$ cat src/rtl/change_dispenser.sv
// Coin payout engine: greedy 50/10/5/1 selection, one coin per valid/ack
// handshake with a per-coin timeout that aborts the payout with a sticky fault.
module change_dispenser #(
   parameter int TIMEOUT = 16,
   parameter int V3      = 50,
   parameter int V2      = 10,
   parameter int V1      = 5,
   parameter int V0      = 1
) (
   input  logic        clock,
   input  logic        reset,
   input  logic        start,
   input  logic [31:0] amount,
   input  logic        coin_ack,
   output logic        coin_valid,
   output logic [1:0]  coin_type,
   output logic        busy,
   output logic        done,
   output logic        fault,
   output logic [31:0] remaining,
   output logic [31:0] coin_count
);

   typedef enum logic [1:0] {IDLE, SELECT, EMIT, FINISH} state_t;

   state_t      state_reg, state_next;
   logic [31:0] remaining_next, count_next;
   logic [31:0] timer_reg, timer_next;
   logic [31:0] coin_value, paid;
   logic [1:0]  type_next;
   logic        fault_next;

   always_comb begin
      case (coin_type)
         2'd3:    coin_value = 32'(V3);
         2'd2:    coin_value = 32'(V2);
         2'd1:    coin_value = 32'(V1);
         default: coin_value = 32'(V0);
      endcase
   end

   // The selected coin never exceeds remaining, so this cannot underflow.
   assign paid = remaining - coin_value;

   always_comb begin
      state_next     = state_reg;
      remaining_next = remaining;
      count_next     = coin_count;
      timer_next     = timer_reg;
      type_next      = coin_type;
      fault_next     = fault;
      case (state_reg)
         IDLE: begin
            if (start) begin
               remaining_next = amount;
               count_next     = 32'd0;
               fault_next     = 1'b0;
               state_next     = (amount == 32'd0) ? FINISH : SELECT;
            end
         end
         SELECT: begin
            if (remaining >= 32'(V3))
               type_next = 2'd3;
            else if (remaining >= 32'(V2))
               type_next = 2'd2;
            else if (remaining >= 32'(V1))
               type_next = 2'd1;
            else
               type_next = 2'd0;
            timer_next = 32'd0;
            state_next = EMIT;
         end
         EMIT: begin
            if (coin_ack) begin
               remaining_next = paid;
               count_next     = coin_count + 32'd1;
               state_next     = (paid == 32'd0) ? FINISH : SELECT;
            end else if (timer_reg == 32'(TIMEOUT - 1)) begin
               fault_next = 1'b1;
               state_next = FINISH;
            end else begin
               timer_next = timer_reg + 32'd1;
            end
         end
         default: state_next = IDLE;
      endcase
   end

   // Handshake/status flags are decoded from the next state so they leave a flop.
   always_ff @(posedge clock or negedge reset) begin
      if (!reset) begin
         state_reg  <= IDLE;
         remaining  <= 32'd0;
         coin_count <= 32'd0;
         timer_reg  <= 32'd0;
         coin_type  <= 2'd0;
         fault      <= 1'b0;
         coin_valid <= 1'b0;
         busy       <= 1'b0;
         done       <= 1'b0;
      end else begin
         state_reg  <= state_next;
         remaining  <= remaining_next;
         coin_count <= count_next;
         timer_reg  <= timer_next;
         coin_type  <= type_next;
         fault      <= fault_next;
         coin_valid <= (state_next == EMIT);
         busy       <= (state_next != IDLE);
         done       <= (state_next == FINISH);
      end
   end

endmodule

$ cat config.mk
export PLATFORM = ihp-sg13g2
export DESIGN_NAME = change_dispenser
export DESIGN_NICKNAME = d
export VERILOG_FILES = /design/src/rtl/change_dispenser.sv
export SDC_FILE = /design/constraint.sdc
export NUM_CORES = 1
export LEC_CHECK = 0
export BUFFER_PORTS_ARGS = -buffer_cell sg13g2_buf_2
export CAP_MARGIN = 20
export CORE_MARGIN = 25
export CORE_UTILIZATION = 36
export DETAILED_ROUTE_END_ITERATION = 6
export PLACE_DENSITY_LB_ADDON = 0.25
export SYNTH_ARGS = -nofsm -noshare
export SYNTH_HDL_FRONTEND = slang
export SYNTH_SLANG_ARGS = --single-unit
export TNS_END_PERCENT = 1
$ cat constraint.sdc
create_clock -name clock -period 2.64 [get_ports clock]
set_clock_uncertainty 0.1 [all_clocks]
set_input_delay 0.264 -clock clock [delete_from_list [all_inputs] [get_ports clock]]
set_output_delay 0.264 -clock clock [all_outputs]
set_load 0.01 [all_outputs]
======== After elaboration in Yosys (flattened, before gate mapping) ========
Cells that the tools add are included.
cells by class
  $add $sub $neg .......................... 3
  multiply operators ...................... 0
  divide/modulo/power cells ............... 0
  $lt $le $gt $ge ......................... 3
  eq/ne operators ......................... 13
  shift-type cells ........................ 0
  multiplexer cells ....................... 23
  bitwise logic cells ..................... 0
  reductions and logical operators ........ 9
operators with widths
  cell                     number
  $mux W32                 6
  $pmux W32 S2             3
  $add A32 B1 Y32 const B  2
  $logic_not A32 Y1        2
  $eq A32 B4 Y1 const B    1
  $ge A32 B3 Y1 const B    1
  $ge A32 B4 Y1 const B    1
  $ge A32 B6 Y1 const B    1
  $sub A32 B32 Y32         1
  $pmux W6 S3              1
  $mux W2                  7
  $eq A2 B2 Y1 const B     5
  $ne A2 B2 Y1 const B     5
  $pmux W2 S3              1
  $reduce_and A3 Y1        2
  $reduce_bool A2 Y1       3
  $eq A2 B1 Y1 const B     2
  $mux W1                  4
  $reduce_and A4 Y1        1
  $logic_not A2 Y1         1
  $pmux W1 S2              1
word-level totals
  register bits after elaboration ......... 104
  latch bits .............................. 0
  RAM bits ................................ 0
  ROM bits ................................ 0
  bits of input ports ..................... 36
  output and inout port bits .............. 70
  memories ................................ 0

======== Longest topological paths before layout ========
Gate-level depths: netlist of the first run.
  word-level depth ........................ 8
  gate-level depth with buffers ........... 10

======== Worst setup path before layout of the first run ========
Ideal clock, no wire load.
  path type ............................... register to register
  start point ............................. register remaining[12]
  end point ............................... register remaining[22]
  library setup time ...................... 128 ps
  arrival ................................. 1371 ps
  required time ........................... 2412 ps
  slack ................................... 1041 ps
  cell stages (with the launch flop) ...... 11
  path buffers ............................ 3
  cell sequence ........................... dfrbpq_1 > buf_8 > or4_1 > buf_4 > nor4_2 > nand3_1 > nor4_2 > buf_8 > nand3_1 > xor2_1 > o21ai_1
between the ends
  word-level cells in the longest chain between the ends .. 3
RTL lines
  element                 line  source
  start, declared         20    output logic [31:0] remaining,
  start signal, assigned  103   remaining <= remaining_next;
  $sub A32 B32 Y32        43    assign paid = remaining - coin_value;
  $mux W32                74    if (coin_ack) begin
  $pmux W32 S2            52    case (state_reg)
No other way between the ends. The select of a mux whose other input is x is not followed.
A chain may end at the register's enable or synchronous reset.

======== Worst setup path after layout of the first run ========
  start point ............................. register remaining[2]
  end point ............................... register done
between the ends
  word-level cells in the longest chain between the ends .. 6
RTL lines
  element               line  source
  $sub A32 B32 Y32      43
  $logic_not A32 Y1     77    state_next = (paid == 32'd0) ? FINISH : SELECT;
  $mux W2               77
  $mux W2               74
  $pmux W2 S3           52
  $eq A2 B2 Y1          110   done <= (state_next == FINISH);
  end signal, assigned  110
  end, declared         18    output logic done,
No other way between the ends.

==> impl_metrics.toml, run 1 <==
[clocking]
htree_num_levels = 4
insertion_delay_ps = 310
cts_tree = "done"
clockBufferDepth = 2
post_cts_resized = 0
clock-sinks = 104
numCtsBuffers = 17
clk_pin_slew_ps = 30
clockRootBuffer = "buf_8"

[placed_design]
place_hpwl_um = 19900
numPortBuffers = 105
dp.cells = 796
gp_congestion = 0.533

[logic_synthesis]
synth_cell_types = 35
ys_seq_elements = 104
synthTopCellsByArea = "dfrbpq_1, nor2_1, xnor2_1"
ys_warn_count = 1
syn_area_um2 = 10900
synth_seq_area_share = 0.468
synthCells = 683
yosys.area.top_type = "dfrbpq_1"
avgSynthCellArea_um2 = 15.9
synth_nets = 719
ys.flop_type = "dfrbpq_1"
synth_top_area_share = 0.468

[layout]
layout_commonest_cell = "buf_2"
fillerInstances = 1812
syn2layout_area_growth_pct = 15.8
diodes = 0
multi_input_area_um2 = 5170
drive_above_1_share = 0.170
final_cell_mix = "buf_2, dfrbpq_1, nor2_1, buf_1, o21ai_1"
layout.nets = 853
seqCellArea_um2 = 5090
stdcell_count = 823

[route]
drtPass1Iterations = 4
wirelength_um = 25000
wl_per_cell_um = 30.3
via_per_inst = 6.59
num_vias = 5423
drtAntennaViolNets = 0
initialDrtViolationCount = 305
drcViolationCount = 0

[sta]
post-route-period-util = 0.740
setup_viol = 0
setup_tns_ps = 0
drv_fanout = 1
fmaxAchievable_mhz = 512
period_needed_ps = 1950
worstMarginPinSlew_ps = 484
grt_setup_unrepaired = "false"
hold_viol_final = 0
slew_violations = 0
slew_headroom = 0.807

[setup_path]
crit_chain = "buf_1 > o21ai_1 > and2_1 > or4_2 > nand3_1 > o21ai_1 > nand4_1 > a21oi_1"
worstSetupStartpointType = "flop"
slowest_stage = "nand3_1"
criticalPathCategory = "flop to flop"
r2r_slack_ps = 690
path_common_cell = "o21ai_1"
slowest_delay_ps = 270
crit_arrival_ps = 2030
end_kind = "flop"
worst-path-max-fanout = 8
required_ps = 2720

[die]
dieArea_um2 = 50100
core_um2 = 29500
io_pins = 106
die_y_um = 224
initial_core_util = 0.369
fp-row-count = 45
n_tap_cell = 0
die_x_um = 224

[global_routing]
grt_overflow_total = 0
grtUsageTotal = 0.0663
antenna_found_initial = 0
top_usage_layer = "Metal2"
grt_pass1_vias = 5468
grt_pass1_wl_um = 38400
grt_use_metal4 = 0
use_metal3 = 0.105
metal2_usage = 0.166
grt_max_degree = 17

[status]
status = "complete, but fails checks"
violations = "fanout limit"

[power_and_ir_drop]
ir_drop_v = 0.0105
cellPowerDensity_nw_per_um2 = 442
leakage_uw = 1.12

[worst_hold_path]
min_path_type = "input port to flop"

[flow_run]
cap_violations = 0
-- per-layer routing --
layer / wire [um] / part of all wire
Metal5: 0 / 0
Metal2: 13100 / 0.53
Metal3: 11200 / 0.45
Metal4: 665 / 0.027
-- worst paths after layout --
check                                from        endpoint  cells past startpoint
max                          remaining[2]            done                      8
min                            amount[23]   remaining[23]                      3
max reg2reg                  remaining[2]            done                      8
min reg2reg                coin_count[27]  coin_count[27]                      2
max in group asynchronous           reset  coin_count[17]                      4
min in group asynchronous           reset   timer_reg[24]                      1
-- timing repair --
item	CTS	global route
hold buffers	0	2
hold endpoints to repair	0	2
setup buffers	0	0
-- power breakdown --
part           internal [uW]  switching, uW
clock                    917            474
combinational            523            846
sequential              2550            260
total                   3990           1580
-- cell families (layout without fill, tap and decap cells) --
kind of cell           count (synthesis)  in the layout  synth area share
AND/OR/NAND/NOR                      319            319             0.280
AO/OA/AOI/OAI                        117            117             0.107
flip-flops                           104            104             0.468
buffers and inverters                 78            218            0.0570
XOR/XNOR                              60             60            0.0800
multiplexers                           5              5           0.00833
-- synth_stat cells (2+ instances only) --
cell,n
dfrbpq_1,104
or4_2,2
buf_1,26
nor4_2,8
nand2_1,50
a22oi_1,24
a221oi_1,4
nor2_1,79
nor4_1,27
nand3_1,27
xor2_1,28
o21ai_1,51
buf_4,4
or2_1,8
mux2_1,5
and3_1,11
and2_1,10
nor2b_1,9
xnor2_1,32
or3_1,7
a21oi_2,2
buf_2,11
nand2b_1,13
a21o_1,7
nand3b_1,3
inv_1,33
nor3_2,4
a21oi_1,29
or4_1,5
and4_1,10
nor3_1,26
nand4_1,18
buf_8,4
-- through the flow --
step / setup slack [ps] / area [um^2] / util / total power (uW) / hold slack [ps]
after floorplan: 1040 / 10900 / - / 3640 / 187
after global placement: 754 / 11800 / 0.400 / 4170 / 187
after detailed placement: 723 / 11800 / 0.400 / 4180 / 184
after CTS: 711 / 12600 / 0.427 / 5590 / 7.19
after global routing: 504 / 12600 / 0.428 / 5840 / 30.8
final: 686 / 12600 / 0.428 / 5570 / 69.7
-- critical path, delay by kind of cell, from the launching register on --
family,cells,cell delay (ps)
buf+inv,1,140
simple gates,4,910
compound gates,3,490
flops,1,180
-- final cells by class --
| type | instances | area share |
|---|---|---|
| inverters | 33 | 0.0142 |
| multi-input cells | 501 | 0.410 |
| flip-flops and latches | 104 | 0.404 |
| clock buffers | 17 | 0.0594 |
| repair buffers | 160 | 0.109 |
| clock inverters | 8 | 0.00345 |
(Power assumes the default switching activity.)
==> inputs of run 2 (changes only) <==
- clock period: 2.64 -> 1.9 ns (I/O delays scaled with it)
==> run 2 against run 1 <==
The flow still finishes with violations (fanout limit); sequential share of layout area shrank 1.1 points; fmax grew 9.7%; setup slack lost 570 ps; combinational power grew 43%; sequential cell count is the same; via count shrank 0.11%; count of clock-buffer cells in the layout is the same; final cell count grew 3.8%; clock power grew 39%; sequential power grew 38%; worst hold slack lost 47 ps; die area is the same.
==> impl_metrics.toml, run 2 (synthesized netlist as in run 1, its figures left out) <==
[sta]
period_needed_ps = 1780
drv_fanout = 1
setup_viol = 0
hold_viol_final = 0
fmaxAchievable_mhz = 561
slew_violations = 0
worstMarginPinSlew_ps = 457
post-route-period-util = 0.938
slew_headroom = 0.818
setup_tns_ps = 0

[setup_path]
required_ps = 1960
slowest_delay_ps = 260
crit_arrival_ps = 1850
slowest_stage = "nor4_2"
worst-path-max-fanout = 6
end_kind = "flop"
path_common_cell = "nand4_1"
crit_chain = "nor4_2 > and3_1 > nand4_1 > a221oi_1 > and4_1 > nand4_1 > buf_2 > a21oi_1"
criticalPathCategory = "flop to flop"
worstSetupStartpointType = "flop"

[status]
violations = "fanout limit"
status = "complete, but fails checks"

[route]
wl_metal3_um = 11000
via_per_inst = 6.34
drcViolationCount = 0
initialDrtViolationCount = 353
wl_metal2_um = 13200
drtPass1Iterations = 4
drtAntennaViolNets = 0
wirelength_um = 24600
num_vias = 5417
wl_per_cell_um = 28.8
wl_metal4_um = 458

[power_and_ir_drop]
p_switching_uw = 2180
seq_power_share = 0.500
combPwrFrac = 0.252
power_uw = 7760
switching_share = 0.281
power.share.clock = 0.248
ir_drop_v = 0.0164
leakage_uw = 1.10
cellPowerDensity_nw_per_um2 = 599
p_int_uw = 5580

[layout]
diodes = 0
layout_commonest_cell = "buf_2"
stdcell_area_um2 = 13000
layout.nets = 884
final_cell_mix = "buf_2, dfrbpq_1, nor2_1, buf_1, o21ai_1"
syn2layout_area_growth_pct = 19.1
drive_above_1_share = 0.173
fillerInstances = 1789

[clocking]
cts_tree = "done"
clockRootBuffer = "buf_8"
clockBufferDepth = 2
clock-sinks = 104
numCtsBuffers = 17
insertion_delay_ps = 300
htree_num_levels = 4
clk_pin_slew_ps = 30

[global_routing]
antenna_found_initial = 0
grt_max_degree = 17
grt_pass1_wl_um = 38000
grtUsageTotal = 0.0645
grt_pass1_vias = 5543
grt_overflow_total = 0

[die]
fp-row-count = 45
core_um2 = 29500
dieArea_um2 = 50100
io_pins = 106
n_tap_cell = 0
initial_core_util = 0.369
die_x_um = 224
die_y_um = 224

[placed_design]
numPortBuffers = 105
gp_congestion = 0.527
place_hpwl_um = 19600
placed_area_um2 = 11900

[flow_run]
cap_violations = 0

[worst_hold_path]
min_path_type = "input port to flop"
==> run 2: cell types whose count changed in the layout (fill, tap and decap cells not counted) <==
cell           change
buf_1             +10
buf_2              +8
dlygate4sd3_1     +13
==> run 2: path summary, 6_finish.rpt <==
| kind | depth (start not counted) | end | start | slack, ps |
|---|---|---|---|---|
| worst max register to register | 8 | done | remaining[21] | 120 |
| min in group asynchronous | 1 | coin_valid | reset | 40 |
| worst max-delay path | 8 | done | remaining[21] | 120 |
| worst min register to register | 2 | coin_count[27] | coin_count[27] | 200 |
| worst min-delay path | 3 | remaining[22] | amount[22] | 20 |
| max in group asynchronous | 3 | remaining[6] | reset | 1080 |
==> run 2: power by group through the flow <==
stage / registers, uW / clock network [uW] / logic (uW)
2_1_floorplan: 3850 / 0 / 1210
3_3_place_gp: 3890 / 0 / 1910
3_5_place_dp: 3900 / 0 / 1930
4_1_cts: 3880 / 1970 / 1960
5_1_grt: 3930 / 2050 / 2170
6_report: 3880 / 1930 / 1960
==> run 2: what timing repair did <==
action	in CTS	in global routing
hold buffers	15	0
setup endpoints to repair	0	6
gates resized for setup	0	2
hold endpoints to repair	15	0
setup buffers	0	3
==> run 2: layer usage <==
| metal | track usage | part of all wire | vias up |
|---|---|---|---|
| Metal1 | - | - | 2810 |
| Metal2 | 0.161 | 0.54 | 2511 |
| Metal3 | 0.103 | 0.45 | 96 |
| Metal4 | 0 | 0.019 | 0 |
| Metal5 | 0 | 0 | - |
==> run 2: cell type report <==
| class | count | area [um^2] | share of cell area |
|---|---|---|---|
| multi-input combinational | 501 | 5170 | 0.399 |
| inverter | 33 | 180 | 0.0139 |
| clock buffer | 17 | 749 | 0.0578 |
| timing repair buffer | 191 | 1730 | 0.133 |
| sequential | 104 | 5090 | 0.393 |
| clock inverter | 8 | 43.5 | 0.00336 |
==> run 2: per-stage QoR <==
stage | setup WS (ps) | util | hold slack (ps) | instances
global placement | 78.8 | 0.404 | 188 | 811
floorplan | 301 | - | 186 | 683
finish | 118 | 0.440 | 22.8 | 854
detailed placement | 67.1 | 0.404 | 197 | 811
global route | -2.90 | 0.440 | 3.48 | 854
CTS | 42.4 | 0.439 | 3.70 | 851
==> run 2: critical path, delay by kind of cell (launching register included) <==
| kind | cells | cell delay, ps |
|---|---|---|
| and+or+nand+nor | 5 | 960 |
| DFF | 1 | 230 |
| AOI/OAI and AO/OA | 2 | 230 |
| buffers and inverters | 1 | 110 |
==> inputs of run 3 (changes only) <==
- CORE_UTILIZATION: 36 -> 40
- REMOVE_ABC_BUFFERS: not set -> 1
==> run 3 against run 2 <==
The run still ends with fanout limit unresolved; register-to-register slack improved by 40 ps; core utilization grew 4.8 points; fmax up 2.3%; via count is 2.5% higher; sequential cell count is the same; first-iteration DRC count shrank 1.1%; cell area up 0.48%; routed wire length increased by 0.87%; clock power hardly changed; global-route usage grew 0.80 points; highest routed layer unchanged.
==> impl_metrics.toml, run 3 (synthesized netlist as in run 1, its figures left out) <==
[clocking]
clk_pin_slew_ps = 30
clockBufferDepth = 2
clock-sinks = 104
cts_tree = "done"
insertion_delay_ps = 300
clockRootBuffer = "buf_8"
htree_num_levels = 4
numCtsBuffers = 17

[setup_path]
r2r_cells = 8
worstSetupStartpointType = "flop"
criticalPathCategory = "flop to flop"
worst-path-max-fanout = 6
required_ps = 1970
end_kind = "flop"
crit_arrival_ps = 1810

[sta]
worstMarginPinSlew_ps = 427
drv_fanout = 1
setup_viol = 0
hold_viol_final = 0
post-route-period-util = 0.917
slew_headroom = 0.830
setup_ws_ps = 158
grt_setup_unrepaired = "false"
slew_violations = 0
period_needed_ps = 1740
fmaxAchievable_mhz = 574

[layout]
drive_above_1_share = 0.168
diodes = 0
final_cell_mix = "buf_2, dfrbpq_1, nor2_1, buf_1, o21ai_1"
fillerInstances = 1577
stdcell_area_um2 = 13000
layout_commonest_cell = "buf_2"
layout.nets = 892
syn2layout_area_growth_pct = 19.7

[placed_design]
place_ws_ps = 117
numPortBuffers = 105
place_hpwl_um = 19900
gp_congestion = 0.551
placed_area_um2 = 12000

[status]
status = "complete, but fails checks"
violations = "fanout limit"

[route]
num_vias = 5551
via_per_inst = 6.44
drtAntennaViolNets = 0
wirelength_um = 24800
wl_per_cell_um = 28.8
drtPass1Iterations = 4
initialDrtViolationCount = 349
drcViolationCount = 0

[power_and_ir_drop]
power.share.clock = 0.247
combPwrFrac = 0.262
ir_drop_v = 0.00638
power_uw = 7780
p_switching_uw = 2190
switching_share = 0.281
p_int_uw = 5590
seq_power_share = 0.491
cellPowerDensity_nw_per_um2 = 597
leakage_uw = 0.921

[die]
core_um2 = 26700
die_x_um = 215
n_tap_cell = 0
io_pins = 106
die_y_um = 215
initial_core_util = 0.408
dieArea_um2 = 46200
fp-row-count = 43

[global_routing]
grt_pass1_wl_um = 38700
use_metal3 = 0.114
grt_use_metal4 = 0.000769
top_usage_layer = "Metal2"
grtUsageTotal = 0.0725
metal2_usage = 0.183
grt_max_degree = 17
antenna_found_initial = 0
grt_pass1_vias = 5780
grt_overflow_total = 0

[worst_hold_path]
min_path_type = "input port to flop"
hold_path_depth = 3

[flow_run]
cap_violations = 0
-- run 3: cell count changes in the layout (fill, tap and decap cells not counted) --
cell | previous run | this run
buf_1 | 63 | 73
buf_2 | 113 | 110
dlygate4sd3_1 | 15 | 16
-- run 3: final timing paths --
check                               startpoint        endpoint  slack [ps]
worst max-delay path             remaining[13]   remaining[28]         160
worst min-delay path                amount[11]   remaining[11]          20
worst max register to register   remaining[13]   remaining[28]         160
worst min register to register  coin_count[27]  coin_count[27]         200
max in group asynchronous                reset   remaining[30]        1080
min in group asynchronous                reset   timer_reg[15]          30
-- run 3: repair_timing --
action / in CTS / in global routing
setup endpoints to repair: 0 / 3
setup buffers: 0 / 2
endpoints found under the hold margin: 16 / 0
resized for setup: 0 / 0
hold buffers: 16 / 0
-- run 3: per-layer routing --
metal   vias up  wire, um  part of all wire
Metal5        -         0                 0
Metal4        0       791             0.032
Metal3      120     10700              0.43
Metal2     2608     13300              0.54
Metal1     2823         -                 -
-- run 3: area by class of cell --
type | instances | area [um^2] | share of cell area
Inverter | 33 | 180 | 0.0138
Clock buffer | 17 | 749 | 0.0575
Multi-Input combinational cell | 501 | 5170 | 0.397
Timing Repair Buffer | 199 | 1790 | 0.137
Sequential cell | 104 | 5090 | 0.391
Clock inverter | 8 | 43.5 | 0.00334
-- run 3: power groups by stage --
stage | registers [uW] | logic, uW | clock network [uW]
global placement | 3830 | 2010 | 0
detailed placement | 3850 | 2020 | 0
floorplan | 3920 | 982 | 0
finish | 3820 | 2040 | 1920
CTS | 3830 | 2050 | 1950
global route | 3880 | 2280 | 2030
-- run 3: critical path, cell delays in order, from the launching register on --
cell      delay [ps]
dfrbpq_1         210
or4_1            280
nor4_2           160
nand3_1          150
nor4_2           200
buf_2            130
nand4_1          150
a21o_1           150
a22oi_1           70
-- run 3: through the flow --
stage                util  instances  hold slack (ps)  TNS, ps
floorplan               -        638              186   -42710
global placement    0.448        819              187        0
detailed placement  0.448        819              200        0
CTS                 0.488        860             1.26        0
global route        0.488        862             4.76        0
finish              0.488        862             20.2        0
